### config.mk
export PLATFORM = asap7
export DESIGN_NAME = occ_rom_arbiter
export DESIGN_NICKNAME = d
export VERILOG_FILES = /design/src/rtl/occ_rom_arbiter.sv
export SDC_FILE = /design/constraint.sdc
export NUM_CORES = 1
export LEC_CHECK = 0
export BUFFER_PORTS_ARGS = -buffer_cell BUFx4_ASAP7_75t_R
export CAP_MARGIN = 20
export CORE_MARGIN = 1
export CORE_UTILIZATION = 40
export CORNER = TC
export CTS_CLUSTER_DIAMETER = 5
export CTS_CLUSTER_SIZE = 12
export DETAILED_ROUTE_END_ITERATION = 12
export PLACE_DENSITY = 0.67
export SETUP_SLACK_MARGIN = 2.0
export SYNTH_ARGS = -nofsm -noshare
export SYNTH_HDL_FRONTEND = slang
export SYNTH_SLANG_ARGS = --single-unit
### constraint.sdc
# times in ps, capacitances in fF
create_clock -name clk -period 360 [get_ports clk]
set_clock_uncertainty 20 [all_clocks]
set_input_delay 36 -clock clk [delete_from_list [all_inputs] [get_ports clk]]
set_output_delay 36 -clock clk [all_outputs]
set_load 5 [all_outputs]
### src/rtl/occ_rom_arbiter.sv
// Round-robin arbiter sharing one combinational-read rom_Occ between the lower-bound (0)
// and upper-bound (1) Occ lookups, with a one-entry registered response slot per requester.
module occ_rom_arbiter #(
  parameter int ADDR_W = 8,
  parameter int DATA_W = 32
) (
  input  logic              clk,
  input  logic              rst_n,
  input  logic              req0_i,
  input  logic [ADDR_W-1:0] addr0_i,
  output logic              gnt0_o,
  output logic              rvalid0_o,
  output logic [DATA_W-1:0] rdata0_o,
  input  logic              rready0_i,
  input  logic              req1_i,
  input  logic [ADDR_W-1:0] addr1_i,
  output logic              gnt1_o,
  output logic              rvalid1_o,
  output logic [DATA_W-1:0] rdata1_o,
  input  logic              rready1_i,
  output logic              ce_rom_Occ_o,
  output logic [ADDR_W-1:0] addr_rom_Occ_o,
  input  logic [DATA_W-1:0] data_rom_Occ_i
);

  localparam int NUM_REQ = 2;

  logic [NUM_REQ-1:0]             w_req, w_rready, w_free, w_elig, w_gnt;
  logic [NUM_REQ-1:0]             r_rvalid;
  logic [NUM_REQ-1:0][DATA_W-1:0] r_rdata;
  logic                           r_last_gnt;

  assign w_req    = {req1_i, req0_i};
  assign w_rready = {rready1_i, rready0_i};

  // A slot being drained this cycle can take a new response, giving 1/cycle throughput.
  // Eligibility is gated by reset so gnt/ce drop as soon as reset asserts.
  assign w_free = ~r_rvalid | w_rready;
  assign w_elig = w_req & w_free & {NUM_REQ{rst_n}};

  always_comb begin
    w_gnt    = '0;
    w_gnt[0] = w_elig[0] & (~w_elig[1] | r_last_gnt);
    w_gnt[1] = w_elig[1] & (~w_elig[0] | ~r_last_gnt);
  end

  always_comb begin
    ce_rom_Occ_o   = 1'b0;
    addr_rom_Occ_o = '0;
    if (w_gnt[0]) begin
      ce_rom_Occ_o   = 1'b1;
      addr_rom_Occ_o = addr0_i;
    end else if (w_gnt[1]) begin
      ce_rom_Occ_o   = 1'b1;
      addr_rom_Occ_o = addr1_i;
    end
  end

  always_ff @(posedge clk or negedge rst_n) begin
    if (!rst_n) begin
      r_rvalid   <= '0;
      r_rdata    <= '0;
      r_last_gnt <= 1'b1;
    end else begin
      for (int n = 0; n < NUM_REQ; n++) begin
        if (w_gnt[n]) begin
          r_rvalid[n] <= 1'b1;
          r_rdata[n]  <= data_rom_Occ_i;
        end else if (r_rvalid[n] && w_rready[n]) begin
          r_rvalid[n] <= 1'b0;
        end
      end
      if (|w_gnt) r_last_gnt <= w_gnt[1];
    end
  end

  assign gnt0_o    = w_gnt[0];
  assign gnt1_o    = w_gnt[1];
  assign rvalid0_o = r_rvalid[0];
  assign rvalid1_o = r_rvalid[1];
  assign rdata0_o  = r_rdata[0];
  assign rdata1_o  = r_rdata[1];

endmodule

==> results by stage, run 1 <==
STA:
- Setup total negative slack on the finished layout was measured at 0 ps.
- Headroom to the max-slew limit came out at 57.2%.
- Setup violations remaining at the end of the flow were counted as 0.
- The post-layout minimum cycle time is 343 ps.
- The number of max-slew violations in the final report was 0.
- Setup repair after global routing left no endpoint under its margin.
- The final period utilization is 95.2%.
- Hold timing on the final database bottoms out at a slack of 2.71 ps.
- Static timing analysis puts the maximum clock frequency at 2920 MHz.
- The final-report hold violation count is 0.
- The slew of the pin with the lowest slew margin is 137 ps.

Floorplan:
- In this run the core area contains 40 standard-cell rows.
- The die outline area is 170 sq um.
- Measured along the x axis, the die boundary spans 13.0 um.
- The number of placed I/O pins is 131.
- The core box area is 118 sq um.
- Once the floorplan was initialized, standard cells occupied 41.1% of the core.
- The height of the chip is 13.0 um.

Yosys:
- The most frequently used flop master after synthesis is DFFASRHQNx1.
- Synthesis handed over a netlist of 312 instances.
- By area the synthesized netlist is led by DFFASRHQNx1, OAI22x1, NAND2x1, INVx1, AO22x2.
- After synthesis, the share of flip-flops with an asynchronous set or reset is 100%.
- After synthesis the cells add up to 48.6 sq um.
- The register area share after synthesis is 52.2%.
- In the synthesized netlist, the cells that appear most often are INVx1, DFFASRHQNx1, NAND2x1.
- Summed over all instances, the cell type with the most area after synthesis is DFFASRHQNx1.
- After synthesis the netlist holds a flip-flop and latch count of 67.
- For this run, the number of Yosys warnings is 1.
- The mean area per synthesized cell is 0.156 sq um.
- The number of different library cells in the post-synthesis netlist is 17.
- The most frequent cell after synthesis is INVx1.
- The share of synthesized area in the top cell type comes to 52.2%.

Worst setup path:
- STA classifies the critical path endpoint as a primary output.
- The largest fanout of any net on the critical path is 11.
- The cell depth of the worst flop-to-flop path is 5.
- Data arrives at the worst endpoint at 287 ps.
- The critical setup path kind is flop to primary output.
- The required time of the worst setup path is 304 ps.
- STA classifies the critical path startpoint as a flop.

Clocking:
- Clock-pin slew was measured on the worst setup and hold paths at 21 ps.
- Counting along the longest clock path gives a buffer depth of 2.
- The root cell of the clock tree is BUFx4.
- The number of buffers created by CTS is 9.
- For the worst-skew pair, the clock arrives at the later sink with an insertion delay of 60 ps.
- TritonCTS built the clock tree.
- The number of clock sinks is 67.
- The number of H-tree levels is 3.

Worst hold path:
- The worst hold path passes through 4 cells.
- In this run the worst hold path is classified as primary input to flop.

Pwr:
- Per report_power, the sequential group accounts for 37.8% of the total.
- The clock network accounts for 19.0% of the total power.
- The leakage power summed over all cells is 50.3 nW.
- The total power is 0.801 mW.
- For this design the total switching power over the nets is 0.312 mW.
- The worst IR drop on VDD is 4.52 mV.
- Dividing total power by cell area gives a power density of 11300 nW/um^2.
- Of the total power, the share spent switching nets is 39.0%.
- The internal power is 0.489 mW.
- Combinational logic is responsible for 43.2% of the overall power.

Detailed routing:
- After detailed routing, the average wire length per cell comes to 1.85 um.
- Using the TritonRoute via totals, the vias-per-cell ratio works out to 6.01.
- The total via count after detailed routing is 3846.
- The pre-antenna-repair detailed-routing pass consisted of 3 iterations.
- After the first detailed-routing iteration, the DRC count stood at 79.
- In the routed design, unresolved DRC markers number 0.
- The detail route stage leaves a number of antenna-violating nets equal to 0.
- The routed wire length is 1180 um.

Final layout:
- The layout overhead on the synthesized area is 46.1%.
- The end-of-flow core utilization is 60.0%.
- The count of fill cells added during filler insertion is 666.
- The multi-input combinational cells in the finished layout cover a total of 17.5 sq um.
- The number of diodes is 0.
- The finished cells cover 71.0 sq um.
- The net count of the finished layout is 611.
- The post-route netlist has 40.0% of its cells at a drive strength greater than 1.
- In the final layout, flip-flops and latches occupy 25.4 sq um.

GRT:
- The largest net degree at the start of global routing is 47.
- The total grt overflow is 0.
- The first-pass GRT wire length is 1860 um.
- The via count of the first global-routing pass is 3712.
- Global routing used 8.67% of the available tracks across all layers.

Status:
- The flow ran to the end, and the final reports show no timing, DRC or antenna violations.

Placed design:
- Port buffering added 130 buffers.
- At the end of routability-driven placement, the weighted congestion stood at 0.558.
- After legalization and detailed placement, the total HPWL measured 875 um.
- The instance area after placement is 65.8 sq um.

Run:
- The reported max-cap violation count is 0.
-- sequential cells by signal (all words and copies together), names as in the netlist --
name        cells
rdata1_o       32
rdata0_o       32
r_last_gnt      1
r_rvalid        2
-- logic make-up after synthesis --
kind of cell           count (synthesis)  synth area share (%)
AOI/OAI and AO/OA                     76                  22.7
and+or+nand+nor                       74                  13.3
buffers and inverters                 94                  11.7
other                                  1                0.0899
DFF                                   67                  52.2
-- cell usage in the layout (no fill, tap or decap) --
master | synthesis | final
NAND2x1 | 65 | 65
AND2x2 | 2 | 2
AO22x2 | 7 | 7
NOR2x1 | 4 | 4
DFFASRHQNx1 | 67 | 67
OR2x2 | 3 | 3
OAI22x1 | 64 | 64
TIEHIx1 | 1 | 67
AO22x1 | 1 | 1
INVx1 | 68 | 68
OA211x2 | 2 | 2
OA31x2 | 1 | 1
BUFx6f | 7 | 1
BUFx4f | 4 | 1
BUFx10 | 0 | 1
INVx4 | 0 | 1
BUFx4 | 0 | 139
OA21x2 | 1 | 1
BUFx2 | 6 | 48
BUFx8 | 0 | 2
BUFx3 | 9 | 15
-- per-layer routing --
metal | vias up | GRT usage (%) | routed length [um]
M3 | 237 | 16.9 | 557
M6 | 0 | 0 | 0
M1 | 1416 | - | -
M4 | 76 | 3.37 | 128
M5 | 2 | 3.31 | 64
M7 | - | 0 | 0
M2 | 2115 | 19.2 | 430
-- repair_timing --
action	4_1_cts	5_1_grt
hold buffers	39	8
endpoints found under the setup margin	8	1
resized for setup	0	1
pin swaps	0	0
gates cloned	0	0
setup buffers	2	0
hold endpoints to repair	87	11
-- per-stage QoR --
| stage | setup slack, ps | instances |
|---|---|---|
| 2_1_floorplan | 74.9 | 378 |
| 3_3_place_gp | 70.1 | 577 |
| 6_report | 17.1 | 640 |
| 3_5_place_dp | 66.4 | 577 |
| 5_1_grt | 5.83 | 640 |
| 4_1_cts | 11.1 | 632 |
-- power groups by stage --
| stage | combinational [mW] | clock [mW] | sequential (mW) |
|---|---|---|---|
| after floorplan | 0.211 | 0 | 0.302 |
| after global routing | 0.360 | 0.160 | 0.306 |
| after CTS | 0.348 | 0.154 | 0.303 |
| after global placement | 0.337 | 0 | 0.308 |
| final | 0.346 | 0.152 | 0.303 |
| after detailed placement | 0.339 | 0 | 0.308 |
-- worst paths after layout --
kind | startpoint | slack [ps] | endpoint
worst min register to register | rdata1_o[12] | 36 | rdata1_o[12]
worst min-delay path | data_rom_Occ_i[24] | 3 | rdata0_o[24]
worst max-delay path | r_rvalid[0] | 17 | gnt0_o
min in group asynchronous | rst_n | 14 | r_rvalid[1]
worst max register to register | r_rvalid[1] | 63 | rdata1_o[0]
max in group asynchronous | rst_n | 263 | r_last_gnt
-- worst max-delay path, cell delays in order (launching register included) --
cell,delay [ps]
DFFASRHQNx1,70
OA211x2,43
OA21x2,35
BUFx4f,36
BUFx4,37
-- cell type report --
class,instances,area share (%)
multi-input cells,150,24.6
clock inverters,1,0.123
flip-flops and latches,67,35.7
inverters,68,4.19
repair buffers,194,25.7
clock buffers,13,2.18
tie cells,67,4.12
well taps,80,3.28
No activity file was read; power rests on OpenSTA's default activity.
==> run 2, diff against run 1 <==
--- a/config.mk
+++ b/config.mk
@@ -13,7 +13,7 @@
 export CTS_CLUSTER_DIAMETER = 5
 export CTS_CLUSTER_SIZE = 12
 export DETAILED_ROUTE_END_ITERATION = 12
-export PLACE_DENSITY = 0.67
+export PLACE_DENSITY = 0.7
 export SETUP_SLACK_MARGIN = 2.0
 export SYNTH_ARGS = -nofsm -noshare
 export SYNTH_HDL_FRONTEND = slang
==> results by stage, run 2 (synthesized netlist as in run 1, its figures left out) <==
Pwr:
- The total power is 0.824 mW.
- The power density over the cells is 11400 nW/um^2.
- The worst IR drop on VDD is 4.66 mV.
- For this design the static power due to leakage is 51.6 nW.

Detailed routing:
- The wire length on M3 is 541 um.
- The average via count per standard cell is 5.94.
- The routed design has 1180 um of wire.
- The total via count after detailed routing is 3907.
- Once detail routing completed, the nets flagged for antenna violations numbered 0.
- The initial DRC count is 113.
- The post-route M2 wirelength is 426 um.
- The sum of M4 wire segment lengths after detailed routing is 150 um.
- After detailed routing, the average wire length per cell comes to 1.79 um.
- After detailed routing, the number of remaining DRC violations is 0.
- The number of detailed-routing iterations run before antenna repair is 4.

Worst setup path:
- The worst setup path is launched from a flop.
- The critical-path cell with the highest stage delay is DFFASRHQNx1.
- The worst setup path is captured at a primary output.
- At the worst endpoint, the arrival time is 292 ps.
- The signal on the critical path passes through OA211x2 -> BUFx5 -> OR2x2 -> BUFx4.
- In this design, the stage delay of the slowest critical-path cell is 70 ps.
- In this run the worst path has a maximum fanout of 34.
- Data on the critical path is required at its endpoint by 304 ps.
- The critical setup path kind is flop to primary output.

Floorplan:
- The floorplan step set the die width to 13.0 um.
- The initial utilization of the core area, before any placement, comes to 41.1%.
- In this run the core area contains 40 standard-cell rows.
- The floorplan step defined a die boundary enclosing 170 sq um.
- Measured along the y axis, the die boundary spans 13.0 um.
- The core box area is 118 sq um.
- The number of placed I/O pins is 131.

Final layout:
- The number of diodes is 0.
- The library cells used most frequently in the layout, excluding fill and tap cells, are BUFx4, BUFx2, INVx1.
- The proportion of layout cells with a drive suffix above 1 is 41.9%.
- The final non-filler cell area is 72.5 sq um.
- The layout overhead on the synthesized area is 49.0%.
- The most common cell after layout, fill and taps aside is BUFx4.
- Across the whole layout, storage elements account for 25.4 sq um.
- The filler cells instantiated in the layout total 633.
- The multi-input combinational cells in the finished layout cover a total of 17.5 sq um.
- After the last flow step, the layout net total stands at 627.

STA:
- For the pin with the worst max-slew slack, the measured transition is 204 ps.
- The post-layout minimum cycle time is 348 ps.
- The final setup violation count is 0.
- Setup repair after global routing left no endpoint under its margin.
- After routing, the total negative slack on setup checks comes to 0 ps.
- The final-report hold violation count was 0.
- Headroom to the max-slew limit came out at 36.2%.
- The final period utilization is 96.6%.
- The number of max-slew violations in the final report is 0.
- The highest clock rate is 2880 MHz.

Clocking:
- CTS saw 67 sinks.
- The clock edge transition at the registers on the reported setup and hold paths is 22 ps.
- In this run, CTS created clock tree buffers numbering 9.
- The H-tree was split into 3 levels.
- The root cell of the clock tree is BUFx4.
- TritonCTS built the clock tree.
- For the worst-skew pair, the clock arrives at the later sink with an insertion delay of 62 ps.
- No sink is reached through more buffers than the 2 on the longest clock path.

Worst hold path:
- The classification of the worst-slack hold path is primary input to flop.

Placed design:
- The congestion estimate from routability-driven global placement came to 0.530.
- The number of buffer cells added on primary ports is 130.
- After detailed placement, the total cell area comes to 65.4 sq um.
- Once detailed placement completed, the half-perimeter wirelength came to 841 um.

GRT:
- Global routing finished with a remaining overflow of 0.
- The first global-routing pass estimated 1830 um of wire.
- Global routing consumed, over all layers together, 8.55% of the routing resources.
- The largest net degree at the start of global routing is 65.
- The via count of the first global-routing pass was 3746.

Run:
- The reported max-cap violation count is 0.

Status:
- The flow ran to the end, and the final reports show no timing, DRC or antenna violations.
-- run 2: cell count changes in the layout (fill, tap and decap cells not counted) --
cell	delta
BUFx2	+21
BUFx3	-6
BUFx10	+2
BUFx5	+1
BUFx8	-1
INVx3	+1
-- run 2: path summary, 6_finish.rpt --
path / depth (start not counted) / end / slack (ps) / start
max reg2reg: 5 / rdata1_o[8] / 57 / r_rvalid[1]
min in group asynchronous: 5 / r_rvalid[0] / 17 / rst_n
min: 4 / rdata1_o[25] / 3 / data_rom_Occ_i[25]
min reg2reg: 1 / rdata0_o[12] / 36 / rdata0_o[12]
max in group asynchronous: 5 / rdata1_o[17] / 208 / rst_n
max: 4 / ce_rom_Occ_o / 12 / r_rvalid[1]
-- run 2: layout make-up --
cell class	instances	area share, %
tap	80	3.22
tie	67	4.04
clock buffer	14	2.45
clock inverter	2	0.221
timing repair buffer	210	26.8
multi-input combinational	150	24.2
sequential	67	35.0
inverter	68	4.10
-- run 2: repair_timing --
| action | CTS | global route |
|---|---|---|
| setup buffers | 1 | 0 |
| gates resized for setup | 2 | 3 |
| setup endpoints to repair | 9 | 1 |
| hold buffers | 42 | 26 |
| hold endpoints to repair | 69 | 45 |
-- run 2: critical path, delay by kind of cell, from the launching register on --
family          cells  cell delay, ps
compound gates      1              40
buf+inv             2              75
flops               1              70
simple gates        1              36
-- run 2: stage by stage --
step	util, %	cells	setup slack (ps)	hold slack [ps]
final	61.2	658	12.3	2.89
after global routing	61.2	658	4.28	0.332
after CTS	59.6	632	8.46	0.0890
after detailed placement	55.3	573	63.2	16.1
after global placement	55.3	573	67.1	15.9
after floorplan	-	378	74.9	-10.7
-- run 2: metal layers --
| metal | share of wire [%] | track usage, % |
|---|---|---|
| M7 | 0 | 0 |
| M6 | 0 | 0 |
| M5 | 5.2 | 3.29 |
| M4 | 13 | 3.88 |
| M3 | 46 | 15.9 |
| M2 | 36 | 19.4 |
-- run 2: report_power, final --
part,internal (mW),switching (mW),total [mW]
clock network,0.0938,0.0796,0.173
logic,0.151,0.197,0.348
registers,0.260,0.0427,0.303
total,0.505,0.319,0.824
